This design was run with a modified .lib file in place of the original IHP SG13G2 PDK's. Gate delays, capacitances and power were changed (see the excerpt below), so these are not the results of the original IHP SG13G2. The PDK's .lef, .gds and wire RC files are unchanged.

$ cat config.mk
export PLATFORM = ihp-sg13g2
export DESIGN_NAME = pclk_rate_ctrl
export DESIGN_NICKNAME = d
export VERILOG_FILES = /design/src/rtl/pclk_rate_ctrl.sv
export SDC_FILE = /design/constraint.sdc
export NUM_CORES = 1
export LEC_CHECK = 0
export BUFFER_PORTS_ARGS = -buffer_cell sg13g2_buf_2
export CORE_AREA = 18 18 81 84
export DETAILED_ROUTE_END_ITERATION = 7
export DIE_AREA = 0 0 99 102
export LIB_FILES = /design/modified/sg13g2_stdcell_typ_1p20V_25C.lib
export PLACE_DENSITY = 0.7
export SETUP_SLACK_MARGIN = 0.1
export SLEW_MARGIN = 10
export SYNTH_ARGS = -nofsm -noshare
export SYNTH_HDL_FRONTEND = slang
export SYNTH_SLANG_ARGS = --single-unit
$ cat constraint.sdc
create_clock -name PCLK -period 3.9 [get_ports PCLK]
set_clock_uncertainty 0.1 [all_clocks]
set_input_delay 0.195 -clock PCLK [delete_from_list [all_inputs] [get_ports PCLK]]
set_output_delay 0.195 -clock PCLK [all_outputs]
set_load 0.01 [all_outputs]
$ cat src/rtl/pclk_rate_ctrl.sv
// PCLK-domain rate controller: sequences power-up and DataBusWidth changes, then pulses PhyStatus.
// Optional macro PCLK_RATE_ERR_EN adds the sticky Width_Err flag for illegal width requests.
module pclk_rate_ctrl #(
   parameter int POWERUP_CYCLES = 16,
   parameter int SETTLE_CYCLES  = 8,
   parameter int CNT_W          = 8,
   parameter int DEFAULT_WIDTH  = 8
) (
   input  logic       PCLK,
   input  logic       Rst,
   input  logic [5:0] Width_Req,
   input  logic       Width_Req_Valid,
   output logic [5:0] DataBusWidth,
   output logic       PhyStatus,
   output logic       Phy_Ready,
`ifdef PCLK_RATE_ERR_EN
   output logic       Busy,
   output logic       Width_Err
`else
   output logic       Busy
`endif
);

   localparam logic [1:0] ST_POWERUP = 2'd0;
   localparam logic [1:0] ST_STATUS  = 2'd1;
   localparam logic [1:0] ST_IDLE    = 2'd2;
   localparam logic [1:0] ST_SETTLE  = 2'd3;

   localparam logic [CNT_W-1:0] POWERUP_LAST = CNT_W'(POWERUP_CYCLES - 1);
   localparam logic [CNT_W-1:0] SETTLE_LAST  = CNT_W'(SETTLE_CYCLES - 1);
   localparam logic [5:0]       RESET_WIDTH  = 6'(DEFAULT_WIDTH);

   logic [1:0]       state;
   logic [CNT_W-1:0] cnt;
   logic             req_legal;
   logic             req_same;

   assign req_legal = (Width_Req == 6'd8) || (Width_Req == 6'd16) || (Width_Req == 6'd32);
   assign req_same  = (Width_Req == DataBusWidth);

   // Counters compare against param-1 before incrementing, so the Nth edge fires the pulse.
   always_ff @(posedge PCLK or posedge Rst) begin
      if (Rst) begin
         state        <= ST_POWERUP;
         cnt          <= '0;
         DataBusWidth <= RESET_WIDTH;
         PhyStatus    <= 1'b0;
         Phy_Ready    <= 1'b0;
         Busy         <= 1'b1;
`ifdef PCLK_RATE_ERR_EN
         Width_Err    <= 1'b0;
`endif
      end else begin
         case (state)
            ST_POWERUP: begin
               cnt <= cnt + CNT_W'(1);
               if (cnt == POWERUP_LAST) begin
                  state     <= ST_STATUS;
                  PhyStatus <= 1'b1;
               end
            end
            ST_STATUS: begin
               state     <= ST_IDLE;
               PhyStatus <= 1'b0;
               Phy_Ready <= 1'b1;
               Busy      <= 1'b0;
            end
            ST_IDLE: begin
               if (Width_Req_Valid) begin
                  if (req_legal && !req_same) begin
                     state        <= ST_SETTLE;
                     DataBusWidth <= Width_Req;
                     Phy_Ready    <= 1'b0;
                     Busy         <= 1'b1;
                     cnt          <= '0;
                  end else if (req_legal) begin
                     state     <= ST_STATUS;
                     PhyStatus <= 1'b1;
                     Busy      <= 1'b1;
                  end
`ifdef PCLK_RATE_ERR_EN
                  else begin
                     Width_Err <= 1'b1;
                  end
`endif
               end
            end
            ST_SETTLE: begin
               cnt <= cnt + CNT_W'(1);
               if (cnt == SETTLE_LAST) begin
                  state     <= ST_STATUS;
                  PhyStatus <= 1'b1;
               end
            end
            default: begin
               state <= ST_POWERUP;
            end
         endcase
      end
   end

endmodule

$ cat ihp-sg13g2_excerpts/config.mk
# From ihp-sg13g2/config.mk (excerpt)
# A value set with ?= is a default, which the design's own settings replace.
export DONT_USE_CELLS += \
sg13g2_lgcp_1 \
sg13g2_sighold \
sg13g2_slgcp_1 \
sg13g2_dfrbp_2
export IO_PLACER_V ?= Metal2
export IO_PLACER_H ?= Metal3
export MIN_ROUTING_LAYER    ?= Metal2
export MAX_ROUTING_LAYER    ?= Metal5
$ cat ihp-sg13g2_excerpts/tech.lef
# From ihp-sg13g2/lef/sg13g2_tech.lef (excerpt)
LAYER Metal1
  TYPE ROUTING ;
  DIRECTION HORIZONTAL ;
  PITCH 0.42 ;
  WIDTH 0.16 ;
END Metal1
LAYER Metal2
  TYPE ROUTING ;
  DIRECTION VERTICAL ;
  PITCH 0.48 ;
  WIDTH 0.20 ;
END Metal2
LAYER Metal3
  TYPE ROUTING ;
  DIRECTION HORIZONTAL ;
  PITCH 0.42 ;
  WIDTH 0.20 ;
END Metal3
LAYER Metal4
  TYPE ROUTING ;
  DIRECTION VERTICAL ;
  PITCH 0.48 ;
  WIDTH 0.20 ;
END Metal4
LAYER Metal5
  TYPE ROUTING ;
  DIRECTION HORIZONTAL ;
  PITCH 0.42 ;
  WIDTH 0.20 ;
END Metal5
# From ihp-sg13g2/lef/sg13g2_stdcell.lef (excerpt)
SITE CoreSite
  CLASS CORE ;
  SIZE 0.48 BY 3.78 ;
END CoreSite
$ cat ihp-sg13g2_excerpts/setRC.tcl
# From ihp-sg13g2/setRC.tcl (excerpt)
# Resistance in kohm and capacitance in pF, per um of wire. Final timing uses extracted values instead.
set_layer_rc -layer Metal2 -resistance 2.53519E-03 -capacitance 1.69121E-04
set_layer_rc -layer Metal3 -resistance 1.54329E-03 -capacitance 1.82832E-04
set_layer_rc -layer Metal4 -resistance 6.31424E-04 -capacitance 1.66454E-04
set_layer_rc -layer Metal5 -resistance 6.84051E-04 -capacitance 8.57431E-05
set_wire_rc -signal -resistance 2.07259E-03 -capacitance 1.73072E-04
set_wire_rc -clock -resistance 2.48603E-03 -capacitance 1.44812E-04
$ cat ihp-sg13g2_excerpts/modified/cells.lib
/* modified .lib (not the original values) */
/* Excerpt of the modified library that the flow read. It holds, for a selection of cell families,
   the type with the most instances after synthesis. Some cells of the worst setup path after layout
   are included. Delay tables are given for some arcs of that path, cut to the rows and columns near
   its slews and loads. Where several tables fit an arc's edges, the slowest sets its delay; tables
   that set no delay on this path are left out. Further tables are examples, with their first few
   index points only. Everything else is left out. */
/* /design/modified/sg13g2_stdcell_typ_1p20V_25C.lib (modified) */
library (sg13g2_stdcell_typ_1p20V_25C) {
  delay_model : table_lookup;
  capacitive_load_unit (1,pf);
  leakage_power_unit : "1pW";
  time_unit : "1ns";
  voltage_unit : "1V";
  nom_voltage : 1.2;
  power_lut_template (POWER_7x7ds1) {
    variable_1 : input_transition_time;
    variable_2 : total_output_net_capacitance;
  }
  lu_table_template (TIMING_DELAY_7x7ds1) {
    variable_1 : input_net_transition;
    variable_2 : total_output_net_capacitance;
  }
  power_lut_template (passive_POWER_7x1ds1) {
    variable_1 : input_transition_time;
  }
  cell (sg13g2_a21oi_1) {
    area : 9.072;
    cell_leakage_power : 124.78;
    pin (Y) {
      direction : "output";
      function : "!((A1*A2)+B1)";
      timing () {
        related_pin : "A1";
        timing_sense : negative_unate;
        timing_type : combinational;
        cell_rise (TIMING_DELAY_7x7ds1) {
          index_1 ("0.0186, 0.0966");
          index_2 ("0.001, 0.0234, 0.039");
          values ( \
            "0.0379973, 0.144749, 0.217676", \
            "0.0588447, 0.171041, 0.244311" \
          );
        }
      }
      internal_power () {
        related_pin : "B1";
        rise_power (POWER_7x7ds1) {
          index_1 ("0.0186, 0.0966, 0.174");
          index_2 ("0.001, 0.0234, 0.039");
          values ( \
            "0.00231502, 0.00277691, 0.0027343", \
            "0.00225366, 0.00252001, 0.00256959", \
            "0.00241263, 0.00244099, 0.00250241" \
          );
        }
      }
    }
    pin (A1) {
      direction : "input";
      capacitance : 0.00310434;
    }
    pin (A2) {
      direction : "input";
      capacitance : 0.00314097;
    }
    pin (B1) {
      direction : "input";
      capacitance : 0.00296464;
    }
  }
  cell (sg13g2_and2_1) {
    area : 9.072;
    cell_leakage_power : 122.473;
    pin (X) {
      direction : "output";
      function : "(A*B)";
    }
    pin (A) {
      direction : "input";
      capacitance : 0.00279682;
    }
    pin (B) {
      direction : "input";
      capacitance : 0.00278973;
    }
  }
  cell (sg13g2_and4_2) {
    area : 16.3296;
    pin (X) {
      direction : "output";
      function : "(A*B*C*D)";
      timing () {
        related_pin : "D";
        timing_sense : positive_unate;
        timing_type : combinational;
        cell_rise (TIMING_DELAY_7x7ds1) {
          index_1 ("0.0966, 0.174, 0.3294");
          index_2 ("0.001, 0.0468");
          values ( \
            "0.23592, 0.355109", \
            "0.261974, 0.382123", \
            "0.303398, 0.426624" \
          );
        }
      }
    }
    pin (A) {
      direction : "input";
      capacitance : 0.00261104;
    }
    pin (B) {
      direction : "input";
      capacitance : 0.00274184;
    }
    pin (C) {
      direction : "input";
      capacitance : 0.00273943;
    }
    pin (D) {
      direction : "input";
      capacitance : 0.00274681;
    }
  }
  cell (sg13g2_buf_1) {
    area : 7.2576;
    cell_leakage_power : 173.198;
    pin (X) {
      direction : "output";
      function : "A";
      timing () {
        related_pin : "A";
        timing_sense : positive_unate;
        timing_type : combinational;
        cell_rise (TIMING_DELAY_7x7ds1) {
          index_1 ("0.0186, 0.0966, 0.174");
          index_2 ("0.001, 0.0234");
          values ( \
            "0.0412517, 0.0957114", \
            "0.0688687, 0.123859", \
            "0.086144, 0.141747" \
          );
        }
      }
    }
    pin (A) {
      direction : "input";
      capacitance : 0.00203705;
    }
  }
  cell (sg13g2_dfrbpq_1) {
    area : 48.9888;
    cell_leakage_power : 867.877;
    pin (Q) {
      direction : "output";
      function : "IQ";
      timing () {
        related_pin : "CLK";
        timing_sense : non_unate;
        timing_type : rising_edge;
        cell_rise (TIMING_DELAY_7x7ds1) {
          index_1 ("0.0186, 0.0966, 0.174");
          index_2 ("0.0234, 0.039");
          values ( \
            "0.272514, 0.325793", \
            "0.319433, 0.372855", \
            "0.350857, 0.404265" \
          );
        }
      }
    }
    pin (CLK) {
      direction : "input";
      capacitance : 0.0026035;
      internal_power () {
        rise_power (passive_POWER_7x1ds1) {
          index_1 ("0.0186, 0.0966, 0.174");
          values ( \
            "0.020547, 0.0198285, 0.0198776" \
          );
        }
      }
    }
    pin (D) {
      direction : "input";
      capacitance : 0.00133444;
    }
    pin (RESET_B) {
      direction : "input";
      capacitance : 0.00478146;
    }
    ff (IQ,IQN) {
      clear : "RESET_B'";
      clocked_on : "CLK";
      next_state : "D";
    }
  }
  cell (sg13g2_inv_1) {
    area : 5.4432;
    cell_leakage_power : 53.5527;
    pin (Y) {
      direction : "output";
      function : "!(A)";
      timing () {
        related_pin : "A";
        timing_sense : negative_unate;
        timing_type : combinational;
        cell_rise (TIMING_DELAY_7x7ds1) {
          index_1 ("0.0186, 0.0966");
          index_2 ("0.001, 0.0234, 0.039");
          values ( \
            "0.0154235, 0.0636727, 0.0961028", \
            "0.0298751, 0.0955342, 0.129256" \
          );
        }
      }
    }
    pin (A) {
      direction : "input";
      capacitance : 0.00389973;
    }
  }
  cell (sg13g2_mux2_1) {
    area : 18.144;
    cell_leakage_power : 285.753;
    pin (X) {
      direction : "output";
      function : "(!S*A0)+(S*A1)";
      timing () {
        related_pin : "A0";
        timing_sense : positive_unate;
        timing_type : combinational;
        cell_rise (TIMING_DELAY_7x7ds1) {
          index_1 ("0.0186, 0.0966");
          index_2 ("0.001, 0.0234");
          values ( \
            "0.0699862, 0.132546", \
            "0.101446, 0.1643" \
          );
        }
      }
    }
    pin (A0) {
      direction : "input";
      capacitance : 0.0030308;
    }
    pin (A1) {
      direction : "input";
      capacitance : 0.00314422;
    }
    pin (S) {
      direction : "input";
      capacitance : 0.00550484;
    }
  }
  cell (sg13g2_nand2_1) {
    area : 7.2576;
    cell_leakage_power : 123.493;
    pin (Y) {
      direction : "output";
      function : "!(A*B)";
    }
    pin (A) {
      direction : "input";
      capacitance : 0.00372285;
    }
    pin (B) {
      direction : "input";
      capacitance : 0.00384177;
    }
  }
  cell (sg13g2_nand4_1) {
    area : 10.8864;
    pin (Y) {
      direction : "output";
      function : "!(A*B*C*D)";
      timing () {
        related_pin : "D";
        timing_sense : negative_unate;
        timing_type : combinational;
        cell_fall (TIMING_DELAY_7x7ds1) {
          index_1 ("0.0186, 0.0966, 0.174");
          index_2 ("0.001, 0.0234");
          values ( \
            "0.102036, 0.320895", \
            "0.133817, 0.356682", \
            "0.155595, 0.385526" \
          );
        }
      }
    }
    pin (A) {
      direction : "input";
      capacitance : 0.00370363;
    }
    pin (B) {
      direction : "input";
      capacitance : 0.00388334;
    }
    pin (C) {
      direction : "input";
      capacitance : 0.0039075;
    }
    pin (D) {
      direction : "input";
      capacitance : 0.00386915;
    }
  }
  cell (sg13g2_nor2_1) {
    area : 7.2576;
    cell_leakage_power : 106.971;
    pin (Y) {
      direction : "output";
      function : "!(A+B)";
      timing () {
        related_pin : "A";
        timing_sense : negative_unate;
        timing_type : combinational;
        cell_rise (TIMING_DELAY_7x7ds1) {
          index_1 ("0.0186, 0.0966");
          index_2 ("0.001, 0.0234, 0.039");
          values ( \
            "0.039431, 0.162542, 0.246934", \
            "0.061674, 0.191798, 0.276474" \
          );
        }
      }
    }
    pin (A) {
      direction : "input";
      capacitance : 0.00325353;
    }
    pin (B) {
      direction : "input";
      capacitance : 0.00312339;
    }
  }
  cell (sg13g2_o21ai_1) {
    area : 9.072;
    cell_leakage_power : 155.767;
    pin (Y) {
      direction : "output";
      function : "!((A1+A2)*B1)";
      timing () {
        related_pin : "B1";
        timing_sense : negative_unate;
        timing_type : combinational;
        when : "(!A1 * A2)";
        cell_rise (TIMING_DELAY_7x7ds1) {
          index_1 ("0.0186, 0.0966");
          index_2 ("0.001, 0.0234, 0.039");
          values ( \
            "0.0293567, 0.116327, 0.174889", \
            "0.055991, 0.164927, 0.224763" \
          );
        }
      }
      internal_power () {
        related_pin : "B1";
        rise_power (POWER_7x7ds1) {
          index_1 ("0.0186, 0.0966");
          index_2 ("0.001, 0.0234");
          values ( \
            "0.00220946, 0.00287948", \
            "0.00200937, 0.00257155" \
          );
        }
      }
    }
    pin (A1) {
      direction : "input";
      capacitance : 0.00357384;
    }
    pin (A2) {
      direction : "input";
      capacitance : 0.00354104;
    }
    pin (B1) {
      direction : "input";
      capacitance : 0.00340221;
    }
  }
  cell (sg13g2_or2_1) {
    area : 9.072;
    cell_leakage_power : 196.47;
    pin (X) {
      direction : "output";
      function : "(A+B)";
      timing () {
        related_pin : "B";
        timing_sense : positive_unate;
        timing_type : combinational;
        cell_fall (TIMING_DELAY_7x7ds1) {
          index_1 ("0.0966, 0.174");
          index_2 ("0.001, 0.0234");
          values ( \
            "0.119157, 0.185457", \
            "0.142051, 0.209882" \
          );
        }
      }
    }
    pin (A) {
      direction : "input";
      capacitance : 0.00239469;
    }
    pin (B) {
      direction : "input";
      capacitance : 0.00222821;
    }
  }
  cell (sg13g2_xor2_1) {
    area : 14.5152;
    cell_leakage_power : 216.236;
    pin (X) {
      direction : "output";
      function : "(A^B)";
      timing () {
        related_pin : "A";
        timing_sense : non_unate;
        timing_type : combinational;
        cell_rise (TIMING_DELAY_7x7ds1) {
          index_1 ("0.0186, 0.0966");
          index_2 ("0.001, 0.0234");
          values ( \
            "0.0581389, 0.18876", \
            "0.0864662, 0.221529" \
          );
        }
      }
    }
    pin (A) {
      direction : "input";
      capacitance : 0.00563036;
    }
    pin (B) {
      direction : "input";
      capacitance : 0.0050329;
    }
  }
}
# results with the modified .lib
# [After elaboration in Yosys (flattened, before gate mapping)]
# Cells that the tools add are included.
[word_totals] out_inout_bits=9 word_cells=58 inputBits=9 reg_bits=19
[classes] mux=21 addsub=1 eq_ne=16 n_reduce_logical=14
[ops] cell="8-bit 2-to-1 mux" count=2
[ops] cell="8-bit one-hot mux with 2 select lines" count=1
[ops] cell="2-bit inequality test (second input constant)" count=6
[ops] cell="3-bit AND reduction" count=4
[ops] cell="2-bit 2-to-1 mux" count=5
[ops] cell="1-bit 2-to-1 mux" count=9
[ops] cell="8-bit by 1-bit adder with 8-bit output (second input constant)" count=1
[ops] cell="8-bit by 3-bit equality test with 1-bit output (second input constant)" count=1
[ops] cell="8-bit by 4-bit equality test with 1-bit output (second input constant)" count=1
[ops] cell="2-bit one-hot mux with 4 select lines" count=1
[ops] cell="6-bit by 4-bit equality test with 1-bit output (second input constant)" count=1
[ops] cell="6-bit by 5-bit equality test with 1-bit output (second input constant)" count=1
[ops] cell="6-bit equality test" count=1
[ops] cell="6-bit equality test (second input constant)" count=1
[ops] cell="5-bit AND reduction" count=1
[ops] cell="2-bit equality test (second input constant)" count=2
[ops] cell="1-bit one-hot mux with 2 select lines" count=2
[ops] cell="1-bit one-hot mux with 4 select lines" count=1
[ops] cell="4-bit AND reduction" count=1
[ops] cell="2-bit nonzero test" count=2
[ops] cell="3-bit inequality test (second input constant)" count=1
[ops] cell="2-bit by 1-bit equality test with 1-bit output (second input constant)" count=1
[ops] cell="2-bit logical NOT" count=1
[ops] cell="1-bit logical OR" count=2
[ops] cell="other kinds (3)" count=3

# [Depth between registers and ports, before layout]
[logic_depth] depth_word=7 mapped_depth=6

# [Worst setup path after synthesis]
# OpenSTA, ideal clock, no wires.
[synth_timing] kind="register to register" from="register cnt[0]" to="register cnt[7]" synth_period_minus_slack_ns=1.359 path_stages_with_launch=6 setup_time_ns=0.159 t_arrival_ns=1.100 path_slack_ns=2.541 path_cell_list="dfrbpq_1 -> and3_1 -> and4_2 -> nand4_1 -> or2_1 -> o21ai_1"
[synth_between] elab_chain_len=2
[synth_lines] element="from (decl)" line="34" text="logic [CNT_W-1:0] cnt;"
[synth_lines] element="from (signal assigned)" line="56" text="cnt <= cnt + CNT_W'(1);"
[synth_lines] element="from (signal assigned)" line="89" text="cnt <= cnt + CNT_W'(1);"
[synth_lines] element="8-bit by 1-bit adder with 8-bit output" line="56, 89"
[synth_lines] element="8-bit one-hot mux with 2 select lines" line="54" text="case (state)"
# Every way passes these cells.
# A chain may end at the register's enable or synchronous reset.

# [Worst setup path after layout]
# Ends and elaborated chain as after synthesis.

# [Cells and area after synthesis, for the excerpt's cell types]
[synth_cells_by_type] cell="dfrbpq_1" count=19 total_area_um2=930.8
[synth_cells_by_type] cell="a21oi_1" count=12 total_area_um2=108.9
[synth_cells_by_type] cell="o21ai_1" count=11 total_area_um2=99.8
[synth_cells_by_type] cell="inv_1" count=10 total_area_um2=54.4
[synth_cells_by_type] cell="nand2_1" count=8 total_area_um2=58.1
[synth_cells_by_type] cell="nor2_1" count=7 total_area_um2=50.8
[synth_cells_by_type] cell="xor2_1" count=6 total_area_um2=87.1
[synth_cells_by_type] cell="and2_1" count=6 total_area_um2=54.4
[synth_cells_by_type] cell="or2_1" count=3 total_area_um2=27.2
[synth_cells_by_type] cell="mux2_1" count=2 total_area_um2=36.3
[synth_cells_by_type] cell="nand4_1" count=2 total_area_um2=21.8
[synth_cells_by_type] cell="buf_1" count=2 total_area_um2=14.5
[synth_cells_by_type] cell="and4_2" count=1 total_area_um2=16.3
[synth_cells_by_type] cell="other types (14)" count=26 total_area_um2=308.4
[synth_cells_by_type] cell="total" count=115 total_area_um2=1868.8

# [Cell delays on the worst setup path of the routed design]
# Extracted parasitics: loads include the wires, and delays are computed at the effective capacitance, not at the whole load.
[layout_launch] kind="register to register" launch_clk_at_ns=0.1514
[layout_path_arcs] cell="dfrbpq_1" arc="CLK -> Q" edge_in_out="rise -> rise" wire_delay_in_ns=0.0000 input_transition_ns=0.0483 fanout=6 load_pF=0.0325 arc_delay_ns=0.3213
[layout_path_arcs] cell="and3_1" arc="B -> X" edge_in_out="rise -> rise" wire_delay_in_ns=0.0003 input_transition_ns=0.1688 fanout=4 load_pF=0.0174 arc_delay_ns=0.2495
[layout_path_arcs] cell="and4_2" arc="D -> X" edge_in_out="rise -> rise" wire_delay_in_ns=0.0001 input_transition_ns=0.1053 fanout=5 load_pF=0.0259 arc_delay_ns=0.3035
[layout_path_arcs] cell="nand4_1" arc="D -> Y" edge_in_out="rise -> fall" wire_delay_in_ns=0.0004 input_transition_ns=0.1033 fanout=2 load_pF=0.0082 arc_delay_ns=0.2071
[layout_path_arcs] cell="or2_1" arc="B -> X" edge_in_out="fall -> fall" wire_delay_in_ns=0.0000 input_transition_ns=0.1710 fanout=1 load_pF=0.0047 arc_delay_ns=0.1525
[layout_path_arcs] cell="o21ai_1" arc="B1 -> Y" edge_in_out="fall -> rise" wire_delay_in_ns=0.0000 input_transition_ns=0.0366 fanout=1 load_pF=0.0016 arc_delay_ns=0.0379
[layout_capture] t_arrival_ns=1.4241 required_ns=3.7859 path_slack_ns=2.3618

# results with the modified .lib
==> reports/metrics.cfg <==
[outcome]
status=completed

[synth]
synth_most_common_cell=dfrbpq_1
synthDistinctLibCells=27
post-synth-top-area-cell=dfrbpq_1
synth_warnings=1
avgSynthCellArea_um2=16.3
synth_area_mm2=0.00187
synth-seq-cells=19
synth_area_leaders=dfrbpq_1 (50%), a21oi_1 (5.8%), o21ai_1 (5.3%), xor2_1 (4.7%), nand2_1 (3.1%)
netlist.area_leader.share_pct=49.8
post_synth_inst_count=115
synth_flop_cell=dfrbpq_1
yosys-top-cells-count=dfrbpq_1 (19), a21oi_1 (12), o21ai_1 (11)
syn_nets=124
synth.yosys.seq_area_share_pct=49.8

[timing]
finalSetupTns_ns=0
fin_crit_sh_pct=39.4
setup_slack_ns=2.36
finalCriticalPeriod_ns=1.54
rsz0062_at_grt=no
finalSetupViolCount=0
fmax_ghz=0.650
hold_viol_final=0
final_max_slew_viol_count=0
worst_pin_slew_ns=0.258
slew_headroom_pct=89.7
drv_fanout=0

[worst_setup_path]
critPathArrivalTime_ns=1.42
critPathLaunchType=register
cpLargestDelayFamily=simple AND/OR/NAND/NOR gates
cp_max_fo=6
critical-path-max-stage-delay_ns=0.32
critical_path_class=reg -> reg
rrSetupSlack_ns=2.36
startpoint=cnt[0]$_DFFE_PP0P_
end_kind=register
timing.rr.start=cnt[0]$_DFFE_PP0P_
crit_slowest_cell=dfrbpq_1
crit_buf_inv=0
cp.required_ns=3.79
cp_cell_sequence=and3_1 -> and4_2 -> nand4_1 -> or2_1 -> o21ai_1
rr_worst_depth=5
endpoint=cnt[7]$_DFFE_PP0P_
cp_num_cells=5
r2r-end=cnt[7]$_DFFE_PP0P_

[clock_tree]
cts_tree=built
cts_hold_buf=0
clk_pin_slew_ns=0.05
cts.sinks=19
cts_max_level=2
cts_made_buffers=5
cts_setup_buffers=0
cts_max_path_buffers=2
clk-insertion-delay-late_ns=0.15
cts_resized=0
cts_root_buf=buf_2

[placement]
place_ws_ns=2.33
gp_congestion=0.521
dp_cells=133
dp_hpwl_um=2490
numPortBuffers=17

[layout]
n_antenna_cell=0
fillers=238
final_nets=149
seq_area_um2=931
drive_gt1_share_pct=17.3
final_cells=139
multi_input_area_um2=836
area_growth_pct=10.6

[floorplanning]
die_area_mm2=0.0101
die_h_um=102
die_w_um=99
fp.coreArea_mm2=0.00401
start_util_pct=46.6
io_pins=18
rows=17
nWellTaps=0

[power_and_ir_drop]
p_total_uw=946
vdd_drop_max_v=0.00260
powerDensity_mw_per_mm2=458
p_leak_nw=135

[drt]
dr.pass1.iters=4
routed_wl_um=3180
wl_per_cell_um=22.9
drc=0
vias_per_cell=6.18
ant_nets=0
via_count=859
drtIter0Drc=60

[global_route]
antenna_found_initial=0
grt_pass1_vias=873
grt_usage_pct=4.81
grt_remaining_overflow=0
grt_max_degree=9
grt_pass1_wl_um=5230

[flow_run]
cap_violations=0

[min_path]
hold_class=in -> reg

## cell families (layout without fill, tap and decap cells)
| group | count (synthesis) | in the layout | synth area share [%] |
|---|---|---|---|
| buffers and inverters | 14 | 38 | 5.44 |
| DFF | 19 | 19 | 49.8 |
| AOI/OAI and AO/OA | 27 | 27 | 14.0 |
| and+or+nand+nor | 44 | 44 | 21.8 |
| xor gates and xnor gates | 9 | 9 | 6.99 |
| muxes | 2 | 2 | 1.94 |
## metrics by stage
stage | utilization [%] | hold slack (ns) | cell area (um^2)
6_report | 51.5 | 0.0940 | 2070
5_1_grt | 51.5 | 0.0853 | 2070
4_1_cts | 51.5 | 0.0896 | 2070
3_5_place_dp | 50.2 | 0.212 | 2010
3_3_place_gp | 50.2 | 0.221 | 2010
2_1_floorplan | - | 0.167 | 1870
## metal layers
metal | part of all wire, % | wire (um) | vias up | track usage [%]
Metal1 | - | - | 453 | -
Metal2 | 54 | 1700 | 382 | 12.6
Metal3 | 43 | 1380 | 24 | 7.17
Metal4 | 3.0 | 94 | 0 | 0
Metal5 | 0 | 0 | - | 0
## final cells by class
| type | count | area share, % |
|---|---|---|
| Multi-Input combinational cell | 82 | 40.5 |
| Timing Repair Buffer | 22 | 9.22 |
| Sequential cell | 19 | 45.0 |
| Inverter | 10 | 2.63 |
| Clock buffer | 6 | 2.63 |
## layout by cell type, fill, tap and decap left out, drive strengths merged
cell,n
a21o,1
a21oi,12
a221oi,2
a22oi,1
and2,6
and3,2
and4,1
buf,28
dfrbpq,19
inv,10
mux2,2
nand2,8
nand2b,4
nand3,1
nand3b,3
nand4,2
nor2,7
nor2b,2
nor3,2
nor4,2
o21ai,11
or2,3
or3,1
xnor2,3
xor2,6
## sequential cells by signal, summed over array words and instances (netlist names)
name	flops
Busy	1
PhyStatus	1
DataBusWidth	6
cnt	8
state	2
Phy_Ready	1
## worst min path at each step
stage / to / cells past startpoint / startpoint / slack [ns]
5_1_grt: DataBusWidth[3]$_DFFE_PP1P_ / 2 / Width_Req[3] / 0.09
3_5_place_dp: Phy_Ready$_DFFE_PP0P_ / 2 / Phy_Ready$_DFFE_PP0P_ / 0.21
3_3_place_gp: Phy_Ready$_DFFE_PP0P_ / 2 / Phy_Ready$_DFFE_PP0P_ / 0.22
2_1_floorplan: DataBusWidth[3]$_DFFE_PP1P_ / 1 / Width_Req[3] / 0.17
4_1_cts: DataBusWidth[3]$_DFFE_PP1P_ / 2 / Width_Req[3] / 0.09
6_report: DataBusWidth[3]$_DFFE_PP1P_ / 2 / Width_Req[3] / 0.09
## where the power goes
part / total (mW) / switching (mW) / internal [mW]
registers: 0.659 / 0.0327 / 0.626
clock network: 0.0869 / 0.0385 / 0.0483
logic: 0.200 / 0.0958 / 0.104
No activity file was read; power rests on OpenSTA's default activity.
